## src/rtl/datapath_pkg.sv

```systemverilog
// Shared datapath definitions: default register-bank geometry, address type
// and the register-index names used by the control unit.
package datapath_pkg;

  localparam int WIDTH_DEF = 16;
  localparam int DEPTH_DEF = 8;
  localparam int AW_DEF    = $clog2(DEPTH_DEF);

  typedef logic [AW_DEF-1:0] reg_addr_t;

  localparam reg_addr_t R0 = reg_addr_t'(0);
  localparam reg_addr_t R1 = reg_addr_t'(1);
  localparam reg_addr_t R2 = reg_addr_t'(2);
  localparam reg_addr_t R3 = reg_addr_t'(3);
  localparam reg_addr_t R4 = reg_addr_t'(4);
  localparam reg_addr_t R5 = reg_addr_t'(5);
  localparam reg_addr_t R6 = reg_addr_t'(6);
  localparam reg_addr_t R7 = reg_addr_t'(7);

endpackage

```

## src/rtl/reg_bank_2r1w_if.sv

```systemverilog
// Control-side bundle of the 2-read/1-write register bank: two read ports,
// one write port, reserve request and the pending count.
interface reg_bank_2r1w_if #(
  parameter int WIDTH = datapath_pkg::WIDTH_DEF,
  parameter int AW    = datapath_pkg::AW_DEF
);
  logic             rda_en;
  logic [AW-1:0]    rda_addr;
  logic [WIDTH-1:0] rda_data;
  logic             pend_a;
  logic             rdb_en;
  logic [AW-1:0]    rdb_addr;
  logic [WIDTH-1:0] rdb_data;
  logic             pend_b;
  logic             wr_en;
  logic [AW-1:0]    wr_addr;
  logic [WIDTH-1:0] wr_data;
  logic             rsv_en;
  logic [AW-1:0]    rsv_addr;
  logic [AW:0]      pend_cnt;

  modport master (
    output rda_en, rda_addr, rdb_en, rdb_addr,
    output wr_en, wr_addr, wr_data, rsv_en, rsv_addr,
    input  rda_data, pend_a, rdb_data, pend_b, pend_cnt
  );

  modport slave (
    input  rda_en, rda_addr, rdb_en, rdb_addr,
    input  wr_en, wr_addr, wr_data, rsv_en, rsv_addr,
    output rda_data, pend_a, rdb_data, pend_b, pend_cnt
  );
endinterface

```

## src/rtl/reg_bank_2r1w_rdport.sv

```systemverilog
// One registered read port: address decode, same-cycle write bypass and the
// data/pending output registers.
module reg_bank_rdport
  import datapath_pkg::*;
#(
  parameter int WIDTH   = WIDTH_DEF,
  parameter int DEPTH   = DEPTH_DEF,
  parameter int AW      = AW_DEF,
  parameter int ZERO_R0 = 0
) (
  input  logic             clk,
  input  logic             rst,
  input  logic             rd_en,
  input  logic [AW-1:0]    rd_addr,
  input  logic             wr_en,
  input  logic [AW-1:0]    wr_addr,
  input  logic [WIDTH-1:0] wr_data,
  input  logic [WIDTH-1:0] mem [DEPTH],
  input  logic [DEPTH-1:0] pend,
  output logic [WIDTH-1:0] rd_data,
  output logic             rd_pend
);

  localparam logic [AW:0] DEPTH_L = (AW+1)'(DEPTH);

  function automatic logic addr_ok(input logic [AW-1:0] a);
    return ({1'b0, a} < DEPTH_L) && !((ZERO_R0 != 0) && (a == '0));
  endfunction

  logic             rd_ok;
  logic             byp;
  logic [WIDTH-1:0] data_p0;
  logic             pend_p0;

  // Bypass only when the write itself would land, so R0/out-of-range writes never leak.
  always_comb begin
    rd_ok   = addr_ok(rd_addr);
    byp     = wr_en && (wr_addr == rd_addr) && rd_ok;
    data_p0 = '0;
    pend_p0 = 1'b0;
    if (byp) begin
      data_p0 = wr_data;
    end else if (rd_ok) begin
      data_p0 = mem[rd_addr];
      pend_p0 = pend[rd_addr];
    end
  end

  // Output register stage
  always_ff @(posedge clk) begin
    if (rst) begin
      rd_data <= '0;
      rd_pend <= 1'b0;
    end else if (rd_en) begin
      rd_data <= data_p0;
      rd_pend <= pend_p0;
    end
  end

endmodule

```

## src/rtl/reg_bank_2r1w.sv

```systemverilog
// Register bank with two registered read ports, one write port with bypass,
// and per-register pending bits with an incrementally maintained count.
module reg_bank_2r1w
  import datapath_pkg::*;
#(
  parameter int WIDTH   = WIDTH_DEF,
  parameter int DEPTH   = DEPTH_DEF,
  parameter int ZERO_R0 = 0
) (
  input logic             clk,
  input logic             rst,
  reg_bank_2r1w_if.slave  bus
);

  localparam int AW = (DEPTH > 1) ? $clog2(DEPTH) : 1;
  localparam logic [AW:0] DEPTH_L = (AW+1)'(DEPTH);

  function automatic logic addr_ok(input logic [AW-1:0] a);
    return ({1'b0, a} < DEPTH_L) && !((ZERO_R0 != 0) && (a == '0));
  endfunction

  logic [WIDTH-1:0] mem [DEPTH];
  logic [DEPTH-1:0] pend;
  logic [DEPTH-1:0] pend_nxt;
  logic [AW:0]      cnt;
  logic [AW:0]      cnt_nxt;
  logic             wr_ok;
  logic             rsv_ok;
  logic             inc;
  logic             dec;

  // A write+reserve to one address leaves the bit set, so that write never decrements.
  always_comb begin
    wr_ok    = bus.wr_en && addr_ok(bus.wr_addr);
    rsv_ok   = bus.rsv_en && addr_ok(bus.rsv_addr);
    inc      = rsv_ok && !pend[bus.rsv_addr];
    dec      = wr_ok && pend[bus.wr_addr] && !(rsv_ok && (bus.rsv_addr == bus.wr_addr));
    pend_nxt = pend;
    if (wr_ok)  pend_nxt[bus.wr_addr]  = 1'b0;
    if (rsv_ok) pend_nxt[bus.rsv_addr] = 1'b1;
    cnt_nxt = cnt;
    if (inc && !dec)      cnt_nxt = cnt + 1'b1;
    else if (dec && !inc) cnt_nxt = cnt - 1'b1;
  end

  // Storage / scoreboard update stage
  always_ff @(posedge clk) begin
    if (rst) begin
      for (int i = 0; i < DEPTH; i++) mem[i] <= '0;
      pend <= '0;
      cnt  <= '0;
    end else begin
      if (wr_ok) mem[bus.wr_addr] <= bus.wr_data;
      pend <= pend_nxt;
      cnt  <= cnt_nxt;
    end
  end

  assign bus.pend_cnt = cnt;

  reg_bank_rdport #(
    .WIDTH(WIDTH), .DEPTH(DEPTH), .AW(AW), .ZERO_R0(ZERO_R0)
  ) u_rda (
    .clk     (clk),
    .rst     (rst),
    .rd_en   (bus.rda_en),
    .rd_addr (bus.rda_addr),
    .wr_en   (bus.wr_en),
    .wr_addr (bus.wr_addr),
    .wr_data (bus.wr_data),
    .mem     (mem),
    .pend    (pend),
    .rd_data (bus.rda_data),
    .rd_pend (bus.pend_a)
  );

  reg_bank_rdport #(
    .WIDTH(WIDTH), .DEPTH(DEPTH), .AW(AW), .ZERO_R0(ZERO_R0)
  ) u_rdb (
    .clk     (clk),
    .rst     (rst),
    .rd_en   (bus.rdb_en),
    .rd_addr (bus.rdb_addr),
    .wr_en   (bus.wr_en),
    .wr_addr (bus.wr_addr),
    .wr_data (bus.wr_data),
    .mem     (mem),
    .pend    (pend),
    .rd_data (bus.rdb_data),
    .rd_pend (bus.pend_b)
  );

endmodule

```

## src/flat_wrapper.sv

```systemverilog
// flat-port wrapper written by rule: the top's interface ports become plain ports
module reg_bank_2r1w_flat import datapath_pkg::*;
#(
  parameter int WIDTH   = WIDTH_DEF,
  parameter int DEPTH   = DEPTH_DEF,
  parameter int ZERO_R0 = 0
)
  (clk, rst, bus_rda_en, bus_rda_addr, bus_rdb_en, bus_rdb_addr, bus_wr_en, bus_wr_addr, bus_wr_data, bus_rsv_en, bus_rsv_addr, bus_rda_data, bus_pend_a, bus_rdb_data, bus_pend_b, bus_pend_cnt);
  reg_bank_2r1w_if #(.WIDTH(WIDTH), .AW(3)) bus_i ();
  input logic clk;
  input logic rst;
  input wire logic [$bits(bus_i.rda_en)-1:0] bus_rda_en;
  input wire logic [$bits(bus_i.rda_addr)-1:0] bus_rda_addr;
  input wire logic [$bits(bus_i.rdb_en)-1:0] bus_rdb_en;
  input wire logic [$bits(bus_i.rdb_addr)-1:0] bus_rdb_addr;
  input wire logic [$bits(bus_i.wr_en)-1:0] bus_wr_en;
  input wire logic [$bits(bus_i.wr_addr)-1:0] bus_wr_addr;
  input wire logic [$bits(bus_i.wr_data)-1:0] bus_wr_data;
  input wire logic [$bits(bus_i.rsv_en)-1:0] bus_rsv_en;
  input wire logic [$bits(bus_i.rsv_addr)-1:0] bus_rsv_addr;
  output wire logic [$bits(bus_i.rda_data)-1:0] bus_rda_data;
  output wire logic [$bits(bus_i.pend_a)-1:0] bus_pend_a;
  output wire logic [$bits(bus_i.rdb_data)-1:0] bus_rdb_data;
  output wire logic [$bits(bus_i.pend_b)-1:0] bus_pend_b;
  output wire logic [$bits(bus_i.pend_cnt)-1:0] bus_pend_cnt;
  assign bus_i.rda_en = bus_rda_en;
  assign bus_i.rda_addr = bus_rda_addr;
  assign bus_i.rdb_en = bus_rdb_en;
  assign bus_i.rdb_addr = bus_rdb_addr;
  assign bus_i.wr_en = bus_wr_en;
  assign bus_i.wr_addr = bus_wr_addr;
  assign bus_i.wr_data = bus_wr_data;
  assign bus_i.rsv_en = bus_rsv_en;
  assign bus_i.rsv_addr = bus_rsv_addr;
  assign bus_rda_data = bus_i.rda_data;
  assign bus_pend_a = bus_i.pend_a;
  assign bus_rdb_data = bus_i.rdb_data;
  assign bus_pend_b = bus_i.pend_b;
  assign bus_pend_cnt = bus_i.pend_cnt;
  reg_bank_2r1w #(.WIDTH(WIDTH), .DEPTH(DEPTH), .ZERO_R0(ZERO_R0)) u_core (.clk(clk), .rst(rst), .bus(bus_i));
endmodule
```

## config.mk

```make
export PLATFORM = ihp-sg13g2
export DESIGN_NAME = reg_bank_2r1w_flat
export DESIGN_NICKNAME = d
export VERILOG_FILES = /design/src/rtl/datapath_pkg.sv /design/src/rtl/reg_bank_2r1w_if.sv /design/src/rtl/reg_bank_2r1w_rdport.sv /design/src/rtl/reg_bank_2r1w.sv /design/src/flat_wrapper.sv
export SDC_FILE = /design/constraint.sdc
export NUM_CORES = 1
export LEC_CHECK = 0
export BUFFER_PORTS_ARGS = -buffer_cell sg13g2_buf_2
export CAP_MARGIN = 20
export CORE_UTILIZATION = 50
export DETAILED_ROUTE_END_ITERATION = 12
export HOLD_SLACK_MARGIN = 0.05
export PLACE_DENSITY = 0.7
export SETUP_SLACK_MARGIN = 0.15
export SYNTH_ARGS = -nofsm -noshare
export SYNTH_HDL_FRONTEND = slang
export SYNTH_SLANG_ARGS = --single-unit
```

## constraint.sdc

```tcl
create_clock -name clk -period 2.3 [get_ports clk]
set_clock_uncertainty 0.05 [all_clocks]
set_input_delay 0.115 -clock clk [delete_from_list [all_inputs] [get_ports clk]]
set_output_delay 0.115 -clock clk [all_outputs]
set_load 0.03 [all_outputs]
```

**Word-level counts from Yosys, hierarchy flattened**

Cells that the tools add are included.

- Reduce and logical (&&, ||, !) cells: 16
- Order comparisons: 10
- Equality and inequality tests: 3
- Bitwise logic cells: 6
- Add/sub/neg operators: 2
- Mux-type cells: 29

Operators by type and width:

| cell | number |
|---|---|
| 128-bit bitwise mux | 1 |
| 16-bit 2-to-1 mux | 7 |
| 16-bit binary-select mux with 3-bit select | 2 |
| 16-bit demux with 3-bit select | 1 |
| 3-bit by 4-bit less-than comparator with 1-bit output (second input constant) | 4 |
| 8-bit 2-to-1 mux | 2 |
| 1-bit binary-select mux with 3-bit select | 4 |
| 4-bit >= comparator (second input constant) | 3 |
| 3-bit inverter with 4-bit output | 3 |
| 1-bit logical AND | 11 |
| 3-bit equality test | 3 |
| 8-bit bitwise AND | 1 |
| 1-bit 2-to-1 mux | 8 |
| 4-bit 2-to-1 mux | 2 |
| 8-bit inverter | 1 |
| 8-bit bitwise OR | 1 |
| 1-bit demux with 3-bit select | 2 |
| 3-bit by 1-bit >= comparator with 1-bit output (second input constant) | 2 |
| 4-bit by 1-bit adder with 4-bit output (second input constant) | 1 |
| 1-bit zero test | 4 |
| 4-bit by 1-bit less-than comparator with 1-bit output (second input constant) | 1 |
| 4-bit by 1-bit subtractor with 4-bit output (second input constant) | 1 |
| 2-bit nonzero test | 1 |

- Output and inout bits: 38
- Input bits: 34
- Logic and storage cells: 80
- Register bits after elaboration: 174

**Longest topological paths before layout**

Gate-level depths: netlist (run 1).

- Depth in word-level cells: 9
- Mapped depth: 8
- Gate-level depth less buffers: 6

**Modules after synthesis**

Synthesis (run 1) repeated with hierarchy kept, for this count alone.

- Cells, all modules: 1025
- Area, all modules: 18345.1 um^2

By module, submodules not included:

| module | sequential area each (um^2) | instances | cells each | area each (um^2) |
|---|---|---|---|---|
| reg_bank_2r1w | 6858.4 | 1 | 703 | 11591.9 |
| reg_bank_rdport | 832.8 | 2 | 161 | 3376.6 |

**Least setup slack after synthesis (run 1)**

No wires, ideal clock.

- Path type: input-to-reg
- Start point: input bus_rda_addr[0]
- End point: register u_core.u_rda.rd_data[10]
- Setup slack: 1.116 ns
- Path buffers: 2
- Stages: 6
- Required time: 2.124 ns
- Library setup time: 0.126 ns
- Data arrival time: 1.008 ns
- Cell sequence: buf_2 -> buf_2 -> mux4_1 -> o21ai_1 -> a21o_1 -> a21oi_1

- Longest elaborated chain between the ends: 5
- Elaborated cells on any way between the ends: 7
- Classes of those cells: 1 x eq/ne; 4 x mux; 1 x bitwise; 1 x reduce/logical

RTL lines:

| item | line | source |
|---|---|---|
| start: declaration | flat_wrapper.sv:13 | `input wire logic [$bits(bus_i.rda_addr)-1:0] bus_rda_addr;` |
| 3-bit inverter with 4-bit output (not written as such) | reg_bank_2r1w_rdport.sv:44 | `data_p0 = mem[rd_addr];` |
| 16-bit binary-select mux with 3-bit select | reg_bank_2r1w_rdport.sv:44 |  |
| 16-bit 2-to-1 mux (not written as such) (2 in series) | reg_bank_2r1w_rdport.sv:44 |  |
| 16-bit 2-to-1 mux * | reg_bank_2r1w_rdport.sv:41 | `if (byp) begin` |
| end signal: assignment | reg_bank_2r1w_rdport.sv:55 | `rd_data <= data_p0;` |
| end: declaration | reg_bank_2r1w_rdport.sv:20 | `output logic [WIDTH-1:0] rd_data,` |

Mark *: on every way between the ends. The rest lies on a longest branch, timed or not. The select of a mux whose other input is x is not followed.
A chain may end at the register's enable or synchronous reset.

**Final worst setup path (run 1)**

- Start point: input bus_rsv_addr[2]
- End point: register u_core.pend[5]

- Longest elaborated chain between the ends: 6
- Elaborated cells on any way between the ends: 7
- Classes of those cells: 2 x order compare; 3 x mux; 1 x bitwise; 1 x reduce/logical

RTL lines:

| item | line | source |
|---|---|---|
| start: declaration | flat_wrapper.sv:20 | `input wire logic [$bits(bus_i.rsv_addr)-1:0] bus_rsv_addr;` |
| 3-bit by 4-bit less-than comparator with 1-bit output (not written as such) or 3-bit by 1-bit >= comparator with 1-bit output (tied branches) | reg_bank_2r1w.sv:40 | `if (rsv_ok) pend_nxt[bus.rsv_addr] = 1'b1;` |
| 1-bit logical AND (not written as such) | reg_bank_2r1w.sv:40 |  |
| 1-bit 2-to-1 mux (not written as such) | reg_bank_2r1w.sv:40 |  |
| 1-bit demux with 3-bit select * | reg_bank_2r1w.sv:40 |  |
| 8-bit bitwise OR (no source line) * | n/a |  |
| 8-bit 2-to-1 mux * | reg_bank_2r1w.sv:40 |  |
| end signal: assignment | reg_bank_2r1w.sv:54 | `pend <= pend_nxt;` |
| end: declaration | reg_bank_2r1w.sv:23 | `logic [DEPTH-1:0] pend;` |

Mark *: on every way between the ends. The rest lies on a longest branch, timed or not.

==> results of run 1 <==
worst paths after layout:
path	cells past startpoint	start	to	slack, ns
max	8	bus_rsv_addr[2]	u_core.pend[5]	0.81
min	4	bus_rsv_addr[1]	u_core.pend[3]	0.08
max reg2reg	6	u_core.pend[4]	u_core.bus.pend_cnt[3]	1.02
min reg2reg	2	u_core.u_rda.rd_data[0]	u_core.u_rda.rd_data[0]	0.25
report_power, final:
part | switching [mW] | total [mW] | internal (mW)
Clock | 1.01 | 3.09 | 2.08
Combinational | 0.358 | 0.675 | 0.317
Sequential | 0.0422 | 4.25 | 4.21
tightest hold or removal path: stages:
cell	delay, ns
buf_2	0.06
buf_1	0.15
a22oi_1	0.09
nor2_1	0.04
through the flow:
step / cells / area [µm²]
floorplan: 1230 / 19500
global placement: 1318 / 20200
detailed placement: 1318 / 20200
CTS: 1405 / 22100
global route: 1405 / 22100
finish: 1405 / 22100
synthesized netlist by cell type, drive strengths merged:
| master | number | area, µm² |
|---|---|---|
| nand3b | 3 | 38.1 |
| xnor2 | 9 | 131 |
| a221oi | 2 | 29.0 |
| nand4 | 3 | 32.7 |
| dfrbpq | 174 | 8520 |
| or2 | 4 | 36.3 |
| nand2b | 74 | 677 |
| and2 | 3 | 27.2 |
| nand3 | 8 | 72.6 |
| tiehi | 1 | 7.26 |
| a21oi | 165 | 1500 |
| mux2 | 11 | 200 |
| nor3 | 5 | 45.4 |
| o21ai | 67 | 608 |
| nor2b | 7 | 67.1 |
| buf | 113 | 978 |
| a22oi | 9 | 97.6 |
| inv | 4 | 21.8 |
| a21o | 35 | 445 |
| nor2 | 23 | 178 |
| mux4 | 68 | 2590 |
| nand2 | 266 | 1930 |
| and3 | 3 | 38.1 |
what timing repair did:
item                      CTS  global route
gates resized for setup     0             0
hold buffers               24             0
hold endpoints to repair   89             0
final cells by class:
class | count | area [µm²] | area share, %
Clock buffer | 49 | 1500 | 6.80
Clock inverter | 14 | 76.2 | 0.344
Inverter | 4 | 21.8 | 0.0984
Multi-Input combinational cell | 765 | 8740 | 39.5
Sequential cell | 174 | 8520 | 38.5
Tie cell | 174 | 1260 | 5.71
Timing Repair Buffer | 225 | 2000 | 9.04
sequential cells by signal (all words and copies together), names as in the netlist:
name / count
u_core.u_rdb.rd_data: 16
u_core.u_rdb.rd_pend: 1
u_core.u_rda.rd_data: 16
u_core.pend: 8
u_core.bus.pend_cnt: 4
u_core.u_rda.rd_pend: 1
u_core.mem: 128
cells by family after synthesis:
kind of cell              after synthesis
DFF                                   174
xor gates and xnor gates                9
AOI/OAI and AO/OA                     278
and+or+nand+nor                       399
muxes                                  79
buffers and inverters                 117
other                                   1
routing by layer:
layer   track usage [%]  share of wire (%)  vias up
Metal5                0                  0        -
Metal4                0                2.9        0
Metal3             17.8                 49      194
Metal2             23.2                 48     3810
Metal1                -                  -     4368
layout by cell type (no fill, tap or decap), drive strengths merged, types with 5 or more instances in the layout:
cell type	count
a22oi	9
buf	250
mux4	68
dfrbpq	174
a21o	35
nor3	5
inv	18
tiehi	174
mux2	11
nand2	266
nor2	23
nand3	8
a21oi	165
xnor2	9
nand2b	74
o21ai	67
nor2b	7
dlygate4sd3	24
==> impl_metrics.json, run 1 <==
{
  "finalCritPeriodShare_pct": 64.7,
  "worstPathRequired_ns": 2.50,
  "numCtsBuffers": 49,
  "hpwl_um": 30000,
  "clk_latency_ns": 0.37,
  "synth_seq_cells": 174,
  "slowest_delay_ns": 0.42,
  "yosys_warnings": 1,
  "tightest_slew_ns": 0.493,
  "initial_core_util_pct": 50.7,
  "area_delta_synth_final_pct": 21.1,
  "io_pins": 72,
  "cpMaxStageDelayCell": "dlygate4sd3_1",
  "die_area_um2": 51100,
  "preCtsSetupSlack_ns": 0.690,
  "taps": 0,
  "critical_path_arrival_ns": 1.69,
  "dr_wl_metal3_um": 19200,
  "gp_congestion": 0.492,
  "synth_cells": 1057,
  "antenna_left": 0,
  "rsz0062_at_grt": "false",
  "hold_ws_ns": 0.0843,
  "drive_gt1_share_pct": 9.47,
  "slew_viol_final": 0,
  "clk_pin_slew_ns": 0.03,
  "p_total_mw": 8.02,
  "slew-limit-headroom_pct": 80.3,
  "synth_comb_area_leader": "simple AND/OR/NAND/NOR gates",
  "synthMuxAreaShare_pct": 15.3,
  "crit_top_cell": "dlygate4sd3_1",
  "cts_sinks": 174,
  "fin_nets": 1427,
  "violations": "max-fanout violations",
  "min_period_ns": 1.49,
  "synthXorXnorAreaFrac_pct": 0.715,
  "peakVddDrop_mv": 4.64,
  "drv_fanout": 1,
  "final_util_pct": 61.4,
  "grt_pass1_vias": 8683,
  "cp_cell_sequence": "dlygate4sd3_1 > buf_2 > nand2_1 > dlygate4sd3_1 > nor2_1 > a22oi_1 > dlygate4sd3_1 > nor2_1",
  "finalSetupTns_ns": 0,
  "synth_area_per_cell_um2": 17.3,
  "drt-metal2-wl_um": 18600,
  "crit_fanout": 6,
  "timing.fmax_mhz": 672,
  "drcViolationCount": 0,
  "hold_violations": 0,
  "cap_violations": 0,
  "grt_pass1_wl_um": 60000,
  "cp_top_family": "buffers and inverters",
  "grt_max_degree": 17,
  "cp.buffers_inverters": 4,
  "synth_compound_area_share_pct": 14.6,
  "clockBufferDepth": 3,
  "antenna_cells": 0,
  "routedWlPerCell_um": 27.8,
  "htreeDepth": 5,
  "power_leakage_nw": 995,
  "fp.dieH_um": 226,
  "drtIter0Drc": 424,
  "fill_cells": 1825,
  "root_buffer": "buf_8",
  "die_x_um": 226,
  "powerDensity_nw_per_um2": 362,
  "ys_seq_area_share_pct": 46.7,
  "postCtsSetupBuffers": 0,
  "cp-start-kind": "input pin",
  "setup_viol": 0,
  "status": "complete, but fails checks",
  "grt_usage_pct": 10.1,
  "routed_wirelength_um": 39000,
  "finalWorstSetupSlack_ns": 0.811,
  "antenna_found_initial": 0,
  "core-area_um2": 36000,
  "num_rows": 50,
  "io_buffers": 71,
  "viasPerCell": 5.96,
  "cts_tree": "built",
  "netlist-cell-type-count": 29,
  "end_kind": "register",
  "syn_area_um2": 18300,
  "first_pass_iters": 4,
  "crit_type": "input pin to register",
  "hold_class": "input pin to register",
  "vias": 8372,
  "synthSimpleGateAreaFrac_pct": 17.2,
  "grt_remaining_overflow": 0,
  "wl_metal4_um": 1120
}
(Power assumes the default switching activity.)
==> run 2: changes to the inputs <==
--- a/config.mk
+++ b/config.mk
@@ -10,7 +10,7 @@
 export CORE_UTILIZATION = 50
 export DETAILED_ROUTE_END_ITERATION = 12
 export HOLD_SLACK_MARGIN = 0.05
-export PLACE_DENSITY = 0.7
+export PLACE_DENSITY = 0.72
 export SETUP_SLACK_MARGIN = 0.15
 export SYNTH_ARGS = -nofsm -noshare
 export SYNTH_HDL_FRONTEND = slang
==> constraint.sdc (replaced) <==
create_clock -name clk -period 1.3 [get_ports clk]
set_clock_uncertainty 0.05 [all_clocks]
set_input_delay 0.065 -clock clk [delete_from_list [all_inputs] [get_ports clk]]
set_output_delay 0.065 -clock clk [all_outputs]
set_load 0.03 [all_outputs]
==> impl_metrics.json, run 2 (synthesis gave the netlist of run 1 again) <==
{
  "status": "complete, but fails checks",
  "violations": "max-fanout violations",
  "grt_pass1_wl_um": 62600,
  "slew_viol_final": 0,
  "preCtsSetupSlack_ns": 0.0242,
  "finalWorstSetupSlack_ns": 0.143,
  "vias": 8734,
  "taps": 0,
  "reg_top3": "u_core.mem (128), u_core.u_rda.rd_data (16), u_core.u_rdb.rd_data (16)",
  "drive_gt1_share_pct": 13.4,
  "cp-start-kind": "register",
  "grt_pass1_vias": 9013,
  "antenna_left": 0,
  "cts_sinks": 174,
  "power_leakage_nw": 965,
  "grt_max_degree": 17,
  "cpMaxStageDelayCell": "a221oi_1",
  "hpwl_um": 30500,
  "cts_tree": "built",
  "powerDensity_nw_per_um2": 624,
  "critical_path_arrival_ns": 1.36,
  "slew-limit-headroom_pct": 87.1,
  "routedWlPerCell_um": 27.9,
  "final_util_pct": 63.6,
  "peakVddDrop_mv": 13.2,
  "gp_congestion": 0.482,
  "grt_usage_pct": 10.5,
  "largest_reg_flops": 128,
  "numCtsBuffers": 49,
  "dp.cells": 1348,
  "final_common_cell": "nand2_1",
  "io_buffers": 71,
  "min_period_ns": 1.16,
  "first_pass_iters": 5,
  "fin_cells": 1451,
  "drt-metal2-wl_um": 19700,
  "crit_top_cell": "mux2_1",
  "internal_power_mw": 11.8,
  "grt_remaining_overflow": 0,
  "finalCritPeriodShare_pct": 89.0,
  "p_sw_share_pct": 17.7,
  "rsz0062_at_grt": "true",
  "crit_type": "register to register",
  "fill_cells": 1768,
  "timing.fmax_mhz": 865,
  "wl_metal4_um": 1270,
  "power_switching_mw": 2.53,
  "clk_latency_ns": 0.37,
  "clk_pin_slew_ns": 0.03,
  "hold_class": "input pin to register",
  "cp.buffers_inverters": 0,
  "top_register": "u_core.mem",
  "num_rows": 50,
  "seqPwrFrac_pct": 52.7,
  "cp_cell_sequence": "mux2_1 > or2_1 > and3_2 > a221oi_1 > mux2_1 > nand3b_1",
  "drv_fanout": 1,
  "dr_wl_metal3_um": 19500,
  "setup_viol": 0,
  "antenna_cells": 0,
  "antenna_found_initial": 0,
  "drtIter0Drc": 471,
  "cap_violations": 0,
  "root_buffer": "buf_8",
  "pwr-share-clk_pct": 38.3,
  "die_area_um2": 51100,
  "fp.dieH_um": 226,
  "crit_fanout": 3,
  "cp_top_family": "multiplexers",
  "clockBufferDepth": 3,
  "viasPerCell": 6.02,
  "htreeDepth": 5,
  "routed_wirelength_um": 40500,
  "slowest_delay_ns": 0.21,
  "area_delta_synth_final_pct": 25.4,
  "die_x_um": 226,
  "tightest_slew_ns": 0.323,
  "initial_core_util_pct": 50.7,
  "final_cell_mix": "nand2_1, tiehi, dfrbpq_1",
  "worstPathRequired_ns": 1.51,
  "end_kind": "register",
  "fin_nets": 1473,
  "io_pins": 72,
  "drcViolationCount": 0,
  "core-area_um2": 36000,
  "finalSetupTns_ns": 0,
  "hold_violations": 0,
  "combPwrFrac_pct": 9.0
}
run 2: changes by cell type in the layout (fill, tap and decap cells not counted), moves of 2 or more:
| cell | previous run | this run |
|---|---|---|
| buf_2 | 78 | 94 |
| buf_8 | 33 | 51 |
| nor2_1 | 20 | 16 |
| dfrbpq_1 | 174 | 166 |
| buf_4 | 1 | 10 |
| nand2_1 | 266 | 264 |
| nor2_2 | 3 | 7 |
| dfrbpq_2 | 0 | 8 |
| buf_1 | 122 | 124 |
| nand2_2 | 0 | 2 |
run 2: per-layer routing:
metal	share of wire [%]	global-route usage, %	up-vias
Metal2	49	24.6	4027
Metal3	48	18.1	242
Metal4	3.1	0.163	0
Metal5	0	0	-
Metal1	-	-	4465
run 2: repair_timing:
action / in CTS / in global routing
endpoints found under the setup margin: 3 / 5
hold buffers: 25 / 0
pin swaps: 5 / 8
endpoints found under the hold margin: 157 / 0
setup buffers: 7 / 8
gates resized for setup: 14 / 7
run 2: final cells by class:
type | count | area [µm²] | area share (%)
clock buffers | 49 | 1500 | 6.57
tie cells | 174 | 1260 | 5.51
repair buffers | 271 | 2730 | 11.9
inverters | 4 | 21.8 | 0.0950
clock inverters | 14 | 76.2 | 0.333
flip-flops and latches | 174 | 8540 | 37.3
multi-input cells | 765 | 8780 | 38.3
run 2: worst min-delay path, cell delays in order:
cell and delay (ns):
buf_2 0.09, nand2b_1 0.07, nor2_1 0.06, buf_8 0.09
nand2_1 0.04, a21oi_1 0.05
run 2: worst paths after layout:
path                             from                  endpoint  slack (ns)  cells after the start
min reg2reg  u_core.u_rdb.rd_data[12]  u_core.u_rdb.rd_data[12]        0.24                      2
max                    u_core.pend[7]    u_core.bus.pend_cnt[2]        0.14                      6
max reg2reg            u_core.pend[7]    u_core.bus.pend_cnt[2]        0.14                      6
min                         bus_wr_en            u_core.mem[61]        0.08                      6
run 2: power groups by stage:
stage	registers, mW	logic [mW]	clock network (mW)
2_1_floorplan	7.62	0.812	0
3_3_place_gp	7.58	1.19	0
3_5_place_dp	7.58	1.20	0
4_1_cts	7.52	1.26	5.48
5_1_grt	7.53	1.39	5.73
6_report	7.52	1.29	5.47
run 2: per-stage QoR:
| stage | hold WS [ns] | instance area (µm²) | power (mW) |
|---|---|---|---|
| after floorplan | 0.208 | 19500 | 8.43 |
| after global placement | 0.238 | 20800 | 8.76 |
| after detailed placement | 0.240 | 20800 | 8.78 |
| after CTS | 0.0557 | 22800 | 14.3 |
| after global routing | 0.0869 | 22900 | 14.7 |
| final | 0.0780 | 22900 | 14.3 |
==> run 3: changes to the inputs <==
--- a/config.mk
+++ b/config.mk
@@ -5,7 +5,8 @@
 export SDC_FILE = /design/constraint.sdc
 export NUM_CORES = 1
 export LEC_CHECK = 0
-export BUFFER_PORTS_ARGS = -buffer_cell sg13g2_buf_2
+export ABC_AREA = 1
+export BUFFER_PORTS_ARGS = -buffer_cell sg13g2_buf_1
 export CAP_MARGIN = 20
 export CORE_UTILIZATION = 50
 export DETAILED_ROUTE_END_ITERATION = 12
==> impl_metrics.json, run 3 <==
{
  "status": "complete, but fails checks",
  "violations": "max-fanout violations",
  "setup_viol": 0,
  "critical_path.startpoint": "u_core.pend[6]",
  "drcViolationCount": 0,
  "top_register": "u_core.mem",
  "dr_wl_metal3_um": 20200,
  "grt_pass1_vias": 10500,
  "peakVddDrop_mv": 18.4,
  "cp-endpoint": "u_core.bus.pend_cnt[3]",
  "htreeDepth": 5,
  "clockBufferDepth": 3,
  "synth_area_leaders": "dfrbpq_1, a21oi_1, o21ai_1",
  "hpwl_um": 37900,
  "synth_cells": 1325,
  "yosys.area.top_type": "dfrbpq_1",
  "grt_max_degree": 17,
  "powerDensity_nw_per_um2": 625,
  "crit_fanout": 4,
  "syn_area_um2": 18300,
  "min_from": "bus_rsv_addr[0]",
  "critical_path_arrival_ns": 1.45,
  "worstPathRequired_ns": 1.51,
  "slew-limit-headroom_pct": 89.7,
  "rsz0062_at_grt": "true",
  "fin_nets": 1793,
  "gp_congestion": 0.511,
  "io_buffers": 71,
  "finalWorstSetupSlack_ns": 0.0595,
  "reg2reg_to": "u_core.bus.pend_cnt[3]",
  "yosysMostFrequentCell": "a21oi_1",
  "num_rows": 50,
  "fill_cells": 1855,
  "finalCritPeriodShare_pct": 95.4,
  "die_area_um2": 51300,
  "crit_type": "register to register",
  "timing.fmax_mhz": 806,
  "final_cell_mix": "a21oi_1, o21ai_1, buf_1",
  "r2r_cells": 15,
  "power_leakage_nw": 932,
  "clk_pin_slew_ns": 0.03,
  "drv_fanout": 1,
  "drive_gt1_share_pct": 10.6,
  "slew_viol_final": 0,
  "area_delta_synth_final_pct": 28.0,
  "viasPerCell": 6.12,
  "routed_wirelength_um": 48200,
  "r2r_slack_ns": 0.06,
  "wl_metal4_um": 4380,
  "cts_tree": "built",
  "initial_core_util_pct": 50.8,
  "reg_top3": "u_core.mem (128), u_core.u_rda.rd_data (16), u_core.u_rdb.rd_data (16)",
  "tightest_slew_ns": 0.257,
  "cts_sinks": 174,
  "root_buffer": "buf_8",
  "synth_top_area_share_pct": 46.5,
  "antenna_found_initial": 0,
  "taps": 0,
  "hold_ws_ns": 0.0685,
  "hold_class": "input pin to register",
  "synth_flop_cell": "dfrbpq_1",
  "slowest_delay_ns": 0.21,
  "yosys_warnings": 1,
  "cap_violations": 0,
  "min_period_ns": 1.24,
  "clk_latency_ns": 0.38,
  "numCtsBuffers": 49,
  "ys_seq_area_share_pct": 46.5,
  "cpMaxStageDelayCell": "dfrbpq_2",
  "synth_area_per_cell_um2": 13.8,
  "final_common_cell": "a21oi_1",
  "grt_remaining_overflow": 0,
  "synth_seq_cells": 174,
  "grt_pass1_wl_um": 73700,
  "antenna_cells": 0,
  "grt_usage_pct": 12.5,
  "netlist-cell-type-count": 26,
  "antenna_left": 0,
  "cp_cell_sequence": "nand3_1 > nand2_1 > nor2_2 > nand2_2 > nand2_2 > nand2_2 > nor2_2 > nor2_2 > a21oi_2 > nand2_2 > nand2_1 > nand2_1 > nand2_1 > nor2b_1 > nor2b_2",
  "first_pass_iters": 5,
  "dr.max_layer_used": "Metal5",
  "fp.dieH_um": 227,
  "io_pins": 72,
  "vias": 10800,
  "preCtsSetupSlack_ns": -0.141,
  "hold_violations": 0,
  "die_x_um": 227,
  "largest_reg_flops": 128,
  "timing.rr.start": "u_core.pend[6]",
  "cp-start-kind": "register",
  "drt-metal2-wl_um": 23600,
  "routedWlPerCell_um": 27.2,
  "synth_common_cells": "a21oi_1, o21ai_1, dfrbpq_1, inv_1, buf_1",
  "core-area_um2": 36100,
  "drtIter0Drc": 849,
  "end_kind": "register"
}
[run 3: changes by cell type in the layout (fill, tap and decap cells not counted), moves of 68 or more]
cell / before / now
nand2_1: 264 / 36
o21ai_1: 67 / 281
a21oi_1: 165 / 339
inv_1: 18 / 166
nand3_1: 8 / 110
buf_1: 124 / 224
nand2b_1: 73 / 4
mux4_1: 68 / 0
[run 3: layout make-up]
type	count	area, µm²	share of cell area (%)
clock buffers	49	1500	6.40
inverters	161	900	3.83
multi-input cells	854	7810	33.3
tie cells	174	1260	5.38
flip-flops and latches	174	8530	36.3
clock inverters	14	76.2	0.324
repair buffers	345	3400	14.5
[run 3: what timing repair did]
action / 4_1_cts / 5_1_grt
endpoints found under the hold margin: 72 / 0
setup buffers: 2 / 2
gates resized for setup: 10 / 6
endpoints found under the setup margin: 4 / 11
pin swaps: 4 / 5
hold buffers: 28 / 0
[run 3: how the worst min path moves through the flow]
stage,end,slack (ns),depth (start not counted)
after floorplan,u_core.pend[0],0.13,2
after global placement,u_core.mem[88],0.24,2
after detailed placement,u_core.mem[33],0.24,2
after CTS,u_core.pend[7],0.06,5
after global routing,u_core.pend[3],0.07,4
final,u_core.pend[3],0.07,4
[run 3: metrics by stage]
stage                     TNS (ns)  util, %  cell area (µm²)  std cells  power [mW]
after global routing       -0.0531     65.1            23500       1771        15.1
after CTS                        0     65.0            23500       1770        14.7
after detailed placement    -0.765     59.2            21400       1677        9.13
after global placement           0     59.2            21400       1676        9.10
final                            0     65.1            23500       1771        14.7
after floorplan                  0        -            19600       1498        8.56
[run 3: critical path: cells and delay by family, from the launching register on]
| family | cells | cell delay (ns) |
|---|---|---|
| flip-flops | 1 | 0.21 |
| AO/OA/AOI/OAI | 1 | 0.07 |
| AND/OR/NAND/NOR | 14 | 0.79 |
[run 3: cell families after synthesis]
| kind of cell | count (synthesis) | synth area share [%] |
|---|---|---|
| compound gates | 627 | 31.1 |
| buf+inv | 296 | 11.1 |
| flops | 174 | 46.5 |
| simple gates | 215 | 10.4 |
| other cells | 1 | 0.0396 |
| xor+xnor | 12 | 0.949 |
[run 3: power by group]
group	total (mW)	switching (mW)	internal, mW
Combinational	1.52	0.994	0.530
Clock	5.52	1.83	3.69
Sequential	7.64	0.0911	7.55
[run 3: metal layers]
| metal | up-vias | track usage, % |
|---|---|---|
| Metal4 | 13 | 1.61 |
| Metal1 | 5371 | - |
| Metal3 | 477 | 18.7 |
| Metal5 | - | 0 |
| Metal2 | 4985 | 31.2 |
